--- src/rtl/timer_ctrl_if.sv ---
// timer_ctrl_if: link between timer_ctrl and the seconds-ones countdown digit.
// master = timer_ctrl side (drives enable/done), slave = seconds counter side.
interface timer_ctrl_if;
  logic [3:0] SEC_VAL;
  logic       SEC_TICK;
  logic       SEC_BUSY;
  logic       CNT_EN;
  logic       CNT_DONE;

  modport master (
    input  SEC_VAL, SEC_TICK, SEC_BUSY,
    output CNT_EN, CNT_DONE
  );

  modport slave (
    output SEC_VAL, SEC_TICK, SEC_BUSY,
    input  CNT_EN, CNT_DONE
  );
endinterface

--- src/rtl/timer_ctrl.sv ---
// timer_ctrl: countdown sequencer for the tens-of-seconds and minutes digits,
// sitting downstream of the seconds-ones counter. Handles start/pause and
// clear/abort buttons and raises ALARM when the display reaches 0:00.
// Optional feature macro: TIMER_ALARM_AUTOCLR_EN -- when defined, ALARM clears
// itself after ALARM_CYCLES cycles; otherwise it holds until clear or RST.
module timer_ctrl #(
  parameter int unsigned ALARM_CYCLES = 300_000_000
) (
  input  logic         CLK,
  input  logic         RST,
  input  logic         BTN_START,
  input  logic         BTN_CLR,
  input  logic [2:0]   SET_TENS,
  input  logic [3:0]   SET_MIN,
  timer_ctrl_if.master cnt,
  output logic [2:0]   TENS,
  output logic [3:0]   MIN,
  output logic         ALARM,
  output logic         RUNNING
);

  localparam logic [2:0] S_IDLE   = 3'd0;
  localparam logic [2:0] S_RUN    = 3'd1;
  localparam logic [2:0] S_PAUSE  = 3'd2;
  localparam logic [2:0] S_ABORT1 = 3'd3;
  localparam logic [2:0] S_ABORT2 = 3'd4;
  localparam logic [2:0] S_ALARM  = 3'd5;

  logic [2:0] state;
  logic       start_lvl;
  logic       clr_lvl;
  logic       start_p;
  logic       clr_p;
  logic       zero;
  logic       borrow;
  logic       auto_clr;

  // Button edge detection: previous level plus a registered one-cycle pulse.
  always_ff @(posedge CLK) begin
    // NOTE: RST is synchronous, so it is tested inside the clocked block and
    // is deliberately absent from the sensitivity list.
    if (RST) begin
      start_lvl <= 1'b0;
      clr_lvl   <= 1'b0;
      start_p   <= 1'b0;
      clr_p     <= 1'b0;
    end else begin
      start_lvl <= BTN_START;
      clr_lvl   <= BTN_CLR;
      start_p   <= BTN_START & ~start_lvl;
      clr_p     <= BTN_CLR & ~clr_lvl;
    end
  end

  // Display at 0:00 right now; borrow only when there is something to borrow from.
  assign zero   = (cnt.SEC_VAL == 4'd0) && (TENS == 3'd0) && (MIN == 4'd0);
  assign borrow = cnt.SEC_TICK && (cnt.SEC_VAL == 4'd0) &&
                  !((TENS == 3'd0) && (MIN == 4'd0));

`ifdef TIMER_ALARM_AUTOCLR_EN
  logic [31:0] alarm_cnt;

  // Cycles spent in ALARM; held at zero everywhere else so it restarts on entry.
  always_ff @(posedge CLK) begin
    if (RST || (state != S_ALARM)) begin
      alarm_cnt <= 32'd0;
    end else begin
      alarm_cnt <= alarm_cnt + 32'd1;
    end
  end

  assign auto_clr = (state == S_ALARM) && (alarm_cnt == ALARM_CYCLES - 32'd1);
`else
  // ALARM_CYCLES only matters with auto-clear; fold it away here.
  logic unused_alarm_cycles;
  assign unused_alarm_cycles = ^ALARM_CYCLES;
  assign auto_clr = 1'b0;
`endif

  // Sequencer FSM with registered outputs.
  always_ff @(posedge CLK) begin
    if (RST) begin
      state        <= S_IDLE;
      cnt.CNT_EN   <= 1'b0;
      cnt.CNT_DONE <= 1'b0;
      TENS         <= 3'd0;
      MIN          <= 4'd0;
      ALARM        <= 1'b0;
      RUNNING      <= 1'b0;
    end else begin
      // NOTE: default-low each cycle so CNT_DONE can only ever be a one-cycle
      // strobe; a later assignment in the case below wins for that cycle.
      cnt.CNT_DONE <= 1'b0;
      case (state)
        S_IDLE: begin
          if (start_p && !cnt.SEC_BUSY) begin
            TENS       <= (SET_TENS > 3'd5) ? 3'd5 : SET_TENS;
            MIN        <= (SET_MIN > 4'd9) ? 4'd9 : SET_MIN;
            cnt.CNT_EN <= 1'b1;
            RUNNING    <= 1'b1;
            state      <= S_RUN;
          end
        end
        S_RUN: begin
          if (clr_p) begin
            RUNNING <= 1'b0;
            state   <= S_ABORT1;
          end else if (zero) begin
            cnt.CNT_DONE <= 1'b1;
            ALARM        <= 1'b1;
            RUNNING      <= 1'b0;
            state        <= S_ALARM;
          end else if (start_p) begin
            cnt.CNT_EN <= 1'b0;
            RUNNING    <= 1'b0;
            state      <= S_PAUSE;
          end else if (borrow) begin
            if (TENS != 3'd0) begin
              TENS <= TENS - 3'd1;
            end else begin
              TENS <= 3'd5;
              MIN  <= MIN - 4'd1;
            end
          end
        end
        S_PAUSE: begin
          if (clr_p) begin
            cnt.CNT_EN <= 1'b1;
            state      <= S_ABORT1;
          end else if (start_p) begin
            cnt.CNT_EN <= 1'b1;
            RUNNING    <= 1'b1;
            state      <= S_RUN;
          end
        end
        S_ABORT1: begin
          // Counter is running again; now tell it to finish.
          cnt.CNT_DONE <= 1'b1;
          state        <= S_ABORT2;
        end
        S_ABORT2: begin
          cnt.CNT_EN <= 1'b0;
          TENS       <= 3'd0;
          MIN        <= 4'd0;
          state      <= S_IDLE;
        end
        S_ALARM: begin
          if (clr_p || auto_clr) begin
            ALARM      <= 1'b0;
            cnt.CNT_EN <= 1'b0;
            state      <= S_IDLE;
          end
        end
        default: begin
          cnt.CNT_EN <= 1'b0;
          RUNNING    <= 1'b0;
          ALARM      <= 1'b0;
          state      <= S_IDLE;
        end
      endcase
    end
  end

endmodule

--- src/flat_wrapper.sv ---
// flat-port wrapper written by rule: the top's interface ports become plain ports
module timer_ctrl_flat 
#(
  parameter int unsigned ALARM_CYCLES = 300_000_000
)
  (CLK, RST, BTN_START, BTN_CLR, SET_TENS, SET_MIN, TENS, MIN, ALARM, RUNNING, cnt_SEC_VAL, cnt_SEC_TICK, cnt_SEC_BUSY, cnt_CNT_EN, cnt_CNT_DONE);
  timer_ctrl_if cnt_i ();
  input  logic CLK;
  input  logic RST;
  input  logic BTN_START;
  input  logic BTN_CLR;
  input  logic [2:0] SET_TENS;
  input  logic [3:0] SET_MIN;
  output logic [2:0] TENS;
  output logic [3:0] MIN;
  output logic ALARM;
  output logic RUNNING;
  input wire logic [$bits(cnt_i.SEC_VAL)-1:0] cnt_SEC_VAL;
  input wire logic [$bits(cnt_i.SEC_TICK)-1:0] cnt_SEC_TICK;
  input wire logic [$bits(cnt_i.SEC_BUSY)-1:0] cnt_SEC_BUSY;
  output wire logic [$bits(cnt_i.CNT_EN)-1:0] cnt_CNT_EN;
  output wire logic [$bits(cnt_i.CNT_DONE)-1:0] cnt_CNT_DONE;
  assign cnt_i.SEC_VAL = cnt_SEC_VAL;
  assign cnt_i.SEC_TICK = cnt_SEC_TICK;
  assign cnt_i.SEC_BUSY = cnt_SEC_BUSY;
  assign cnt_CNT_EN = cnt_i.CNT_EN;
  assign cnt_CNT_DONE = cnt_i.CNT_DONE;
  timer_ctrl #(.ALARM_CYCLES(ALARM_CYCLES)) u_core (.CLK(CLK), .RST(RST), .BTN_START(BTN_START), .BTN_CLR(BTN_CLR), .SET_TENS(SET_TENS), .SET_MIN(SET_MIN), .cnt(cnt_i), .TENS(TENS), .MIN(MIN), .ALARM(ALARM), .RUNNING(RUNNING));
endmodule
--- config.mk ---
export PLATFORM = asap7
export DESIGN_NAME = timer_ctrl_flat
export DESIGN_NICKNAME = d
export VERILOG_FILES = /design/src/rtl/timer_ctrl_if.sv /design/src/rtl/timer_ctrl.sv /design/src/flat_wrapper.sv
export SDC_FILE = /design/constraint.sdc
export NUM_CORES = 1
export LEC_CHECK = 0
export BUFFER_PORTS_ARGS = -buffer_cell BUFx2_ASAP7_75t_R
export CAP_MARGIN = 20
export CELL_PAD_IN_SITES_DETAIL_PLACEMENT = 1
export CELL_PAD_IN_SITES_GLOBAL_PLACEMENT = 1
export CORE_MARGIN = 2
export CORE_UTILIZATION = 45
export CORNER = WC
export DETAILED_ROUTE_END_ITERATION = 10
export MAX_ROUTING_LAYER = M5
export PLACE_DENSITY_LB_ADDON = 0.1
export RECOVER_POWER = 100
export REMOVE_ABC_BUFFERS = 1
export SYNTH_ARGS = -nofsm -noshare
export SYNTH_HDL_FRONTEND = slang
export SYNTH_SLANG_ARGS = --single-unit
--- constraint.sdc ---
# times in ps, capacitances in fF
create_clock -name CLK -period 1230 [get_ports CLK]
set_input_delay 61.5 -clock CLK [delete_from_list [all_inputs] [get_ports CLK]]
set_output_delay 61.5 -clock CLK [all_outputs]
set_load 2 [all_outputs]
# After elaboration in Yosys (flattened, before gate mapping)

Index checks and enable logic that the tools add are counted.

$add $sub $neg: 2
Order comparisons: 2
Equal/unequal tests: 18
Mux-type cells: 42
Bitwise logic cells: 7
Reduce and logical (&&, ||, !) cells: 22

Operators by type and width:

| cell               | number |
|---|---|
| $mux 3             | 14 |
| $mux 4             | 7 |
| $pmux 3 s5         | 1 |
| $mux 1             | 14 |
| $reduce_and 7->1   | 2 |
| $ne 2x1->1 const B | 6 |
| $pmux 4 s3         | 1 |
| $ne 2x2->1 const B | 5 |
| $pmux 3 s3         | 1 |
| $logic_not 4->1    | 2 |
| $reduce_and 4->1   | 2 |
| $eq 3x2->1 const B | 2 |
| $eq 3x3->1 const B | 2 |
| $logic_and 1x1->1  | 6 |
| $logic_not 3->1    | 2 |
| $reduce_and 6->1   | 1 |
| $reduce_bool 3->1  | 2 |
| $not 1->1          | 5 |
| $pmux 1 s5         | 1 |
| $reduce_and 5->1   | 1 |
| $gt 4x4->1 const B | 1 |
| $ne 4x1->1 const B | 1 |
| $pmux 1 s4         | 1 |
| $reduce_or 4->1    | 1 |
| 10 further kinds   | 12 |

Register bits: 18
Input port bits: 17
Output and inout bits: 11
Logic and storage cells: 104

# Logic depth before layout (Yosys ltp)

Word-level depth: 9
Mapped depth: 8
Depth with buffers taken out: 5

# Worst setup path after synthesis

No wires, ideal clock.

Path kind: register -> register
Start point: register u_core.MIN[2]
End point: register u_core.MIN[0]
Library setup time: 7.9 ps
Data arrival time: 401.4 ps
Required time: 1,222.1 ps
Slack: 820.7 ps
Stages on the path, launching flop included: 7
Buffers on the path: 1
Clock period less this slack: 409.3 ps
Path through: DFFHQNx1 AND4x1 OR5x1 AO22x2 AO221x1 OA211x2 BUFx6f

Longest elaborated chain between the ends: 6
Elaborated cells between the ends (all ways): 8
Classes of those cells: eq/ne: 2; reduce/logical: 6

Ends and longest elaborated chain:

| item                                  | line                               | source |
|---|---|---|
| start: declaration                    | timer_ctrl.sv:17                   | `output logic [3:0] MIN,` |
| start signal: assignment              | timer_ctrl.sv:98                   | `MIN <= (SET_MIN > 4'd9) ? 4'd9 : SET_MIN;` |
| start signal: assignment              | timer_ctrl.sv:122                  | `MIN <= MIN - 4'd1;` |
| $logic_not 4->1 (*)                   | timer_ctrl.sv:56, timer_ctrl.sv:58 |  |
| $logic_and 1x1->1                     | timer_ctrl.sv:58                   | `!((TENS == 3'd0) && (MIN == 4'd0));` |
| $logic_not 1->1                       | timer_ctrl.sv:58                   |  |
| $logic_and 1x1->1                     | timer_ctrl.sv:57                   | `assign borrow = cnt.SEC_TICK && (cnt.SEC_VAL == 4'd0) &&` |
| $ne 2x1->1 (no source line)           | --                                 |  |
| $reduce_and 7->1 (no source line) (*) | --                                 |  |

Every way passes the cells marked *; elsewhere a longest branch is shown, timed or not.
A chain may end at the register's enable or synchronous reset.

# Worst setup path after layout

Start point: register u_core.state[1]
End point: register u_core.TENS[0]

Longest elaborated chain between the ends: 3
Elaborated cells between the ends (all ways): 11
Classes of those cells: eq/ne: 7; mux: 1; reduce/logical: 3

Ends and longest elaborated chain:

| item                                                | line              | source |
|---|---|---|
| start: declaration                                  | timer_ctrl.sv:29  | `logic [2:0] state;` |
| start signal: assignment                            | timer_ctrl.sv:83  | `state <= S_IDLE;` |
| start signal: assignment                            | timer_ctrl.sv:101 | `state <= S_RUN;` |
| start signal: assignment                            | timer_ctrl.sv:107 | `state <= S_ABORT1;` |
| $eq 3x1->1 (tied with other cells)                  | timer_ctrl.sv:94  | `case (state)` |
| $ne 2x2->1 (no source line) (tied with other cells) | --                |  |
| $reduce_and 6->1 (no source line)                   | --                |  |
| end signal: assignment                              | timer_ctrl.sv:97  | `TENS <= (SET_TENS > 3'd5) ? 3'd5 : SET_TENS;` |
| end signal: assignment                              | timer_ctrl.sv:119 | `TENS <= TENS - 3'd1;` |
| end: declaration                                    | timer_ctrl.sv:16  | `output logic [2:0] TENS,` |

Several ways; a longest one is shown, not always the timed one.

==> impl_metrics.json <==
{
  "crit_chain": "INVx1 > OR4x2 > AOI22x1 > AND3x1 > OA21x2",
  "syn_area_um2": 17.9,
  "ys_warn_count": 1,
  "io_pins": 28,
  "instances_no_fill": 210,
  "worstSetupPathType": "flip-flop to flip-flop",
  "cts_setup_buffers": 0,
  "synth-compound-area-share_pct": 28.3,
  "portBuffers": 27,
  "first_global_vias": 1301,
  "dp_cells": 206,
  "cp.required_ps": 1280,
  "cp-end-kind": "flip-flop",
  "cts-hold-fix-buffers": 0,
  "finalMaxSlewViolations": 0,
  "drt_pass1_iterations": 3,
  "synth_area_leaders": "DFFHQNx1, AND3x1, INVx1",
  "finalWirelength_um": 383,
  "wire_per_inst_um": 1.82,
  "finalInstanceArea_um2": 20.0,
  "worst_path_dominant_cell_family": "flip-flops",
  "grt_max_degree": 17,
  "overflow": 0,
  "fillers": 281,
  "n_antenna_cell": 0,
  "worst_slew_pin_slew_ps": 162,
  "rsz0062_at_grt": "false",
  "crit_arrival_ps": 523,
  "fin_setup_tns_ps": 0,
  "via_count": 1341,
  "max_freq_mhz": 2110,
  "crit_fanout": 11,
  "drt-initial-drc-count": 30,
  "clk_transition_reported_paths_ps": 51,
  "htree_levels": 1,
  "peakVddDrop_mv": 0.384,
  "globalplace.congestion": 0.554,
  "grt_usage_pct": 5.76,
  "finalHoldViolCount": 0,
  "synth_top_cell_by_area": "DFFHQNx1",
  "cts_max_path_buffers": 2,
  "hpwl_um": 312,
  "cts_root_buffer": "BUFx2",
  "clock_latency_ps": 69,
  "via_per_inst": 6.39,
  "outcome": "finished clean",
  "min_period_ps": 474,
  "path_buf_inv": 1,
  "cts_resized": 0,
  "place_area_um2": 19.7,
  "synth.avg_cell_area_um2": 0.121,
  "slew_headroom_pct": 49.3,
  "core_um2": 36.9,
  "post-route-period-util_pct": 38.5,
  "finalClockSkew_ps": 5.55,
  "max_stage_delay_ps": 149,
  "yosys.cell_types.count": 34,
  "row_count": 22,
  "synth_fa_ha_area_share_pct": 0,
  "grt_pass1_wl_um": 613,
  "leakage_nw": 254,
  "cts_tree": "done",
  "syn_to_final_growth_pct": 11.9,
  "fin_hold_ws_ps": 11.7,
  "critPathLaunchType": "flip-flop",
  "die_y_um": 10.3,
  "synthSimpleGateAreaFrac_pct": 26.8,
  "cts_made_buffers": 3,
  "crit_slowest_cell": "DFFHQNx1",
  "setup_viol": 0,
  "seq_area_frac_synth_pct": 29.4,
  "drcViolationCount": 0,
  "syn_inst": 148,
  "synth_comb_area_leader": "compound AO/OA/AOI/OAI gates",
  "die_w_um": 10.3,
  "initial_core_util_pct": 48.5,
  "ys_ff_latch": 18,
  "yosys.area.top_type_share_pct": 29.4,
  "clock_sinks": 18,
  "p_per_area_mw_per_mm2": 1440,
  "synth_xor_xnor_area_share_pct": 2.69,
  "ant_nets": 0,
  "nets": 184,
  "cap_violations": 0,
  "hp-class": "input port to flip-flop",
  "dieArea_um2": 106,
  "drive_gt1_share_pct": 37.3
}
[final cells by class]
class	instances	area, um2	area share, %
repair buffers	27	1.97	9.84
flip-flops and latches	18	5.25	26.2
inverters	20	0.875	4.37
clock buffers	4	0.335	1.68
multi-input cells	97	10.3	51.5
well taps	44	1.28	6.41
[worst reg2reg max path, stage delays in order (launching register included)]
cell      delay (ps)
DFFHQNx1         149
INVx1             64
OR4x2             95
AOI22x1           61
AND3x1            56
OA21x2            32
[worst paths after layout]
kind | start | end | slack [ps] | depth (start not counted)
min reg2reg | u_core.clr_lvl | u_core.clr_p | 77 | 1
min | BTN_CLR | u_core.clr_p | 12 | 2
max reg2reg | u_core.state[1] | u_core.TENS[0] | 756 | 5
max | u_core.state[1] | u_core.TENS[0] | 756 | 5
[cell usage after synthesis, drive strengths merged]
library cell / count
OR3: 4
NAND2: 10
OA31: 1
OR5: 1
XOR2: 1
OA21: 6
OR4: 4
AO22: 1
INV: 20
AO211: 1
OAI21: 5
AND4: 2
AO221: 1
DFFHQN: 18
AOI22: 2
XNOR2: 2
AO33: 1
AO32: 5
OR2: 4
NOR2: 9
AO21: 9
AND2: 7
BUF: 13
OA22: 1
AND3: 10
NAND3: 1
AO31: 1
AOI21: 4
OA211: 4
[power breakdown]
part           total [mW]  switching, mW  internal (mW)  leakage (nW)
clock             0.00759        0.00447        0.00311          4.71
combinational     0.00633        0.00304        0.00309           202
sequential         0.0149       0.000575         0.0142          47.3
total              0.0288        0.00809         0.0204           254
[per-layer routing]
| metal | global-route usage [%] | vias to the layer above | wire (um) | part of all wire [%] |
|---|---|---|---|---|
| M7 | - | - | 0 | 0 |
| M6 | - | 0 | 0 | 0 |
| M5 | 2.52 | 0 | 27 | 7.0 |
| M4 | 2.01 | 24 | 32 | 8.4 |
| M3 | 8.69 | 57 | 183 | 48 |
| M2 | 8.46 | 716 | 139 | 36 |
| M1 | - | 544 | - | - |
[layout by cell type (no fill, tap or decap), types with 2 or more instances in the layout]
cell,n
BUFx2,30
AO32x1,5
OR2x2,4
AO21x1,9
OR3x1,4
AND2x2,7
OA211x2,4
AOI22x1,2
OA21x2,6
XNOR2x2,2
INVx1,20
OR4x2,2
AND3x1,10
DFFHQNx1,18
NOR2x1,9
OR4x1,2
AND4x1,2
AOI21x1,4
OAI21x1,5
NAND2x1,10
[kinds of logic (layout without fill, tap and decap cells)]
| group | after synthesis | in the layout |
|---|---|---|
| and+or+nand+nor | 52 | 52 |
| buffers and inverters | 33 | 51 |
| DFF | 18 | 18 |
| xor gates and xnor gates | 3 | 3 |
| AOI/OAI and AO/OA | 42 | 42 |
[metrics by stage]
step                      worst slack, ps  utilization (%)  power (mW)
after floorplan                       795                -      0.0199
after global placement                774             53.4      0.0217
after detailed placement              763             53.4      0.0219
after CTS                             755             54.3      0.0291
after global routing                  739             54.2      0.0298
final                                 756             54.2      0.0288
[state kept, by name (all words and copies together), names as in the netlist]
name and flops:
u_core.clr_p 1, u_core.ALARM 1, u_core.MIN 4, u_core.state 3, u_core.start_lvl 1, u_core.TENS 3, u_core.start_p 1, u_core.cnt.CNT_DONE 1
u_core.RUNNING 1, u_core.cnt.CNT_EN 1, u_core.clr_lvl 1
Note: power is estimated with default switching activity, not from simulation.
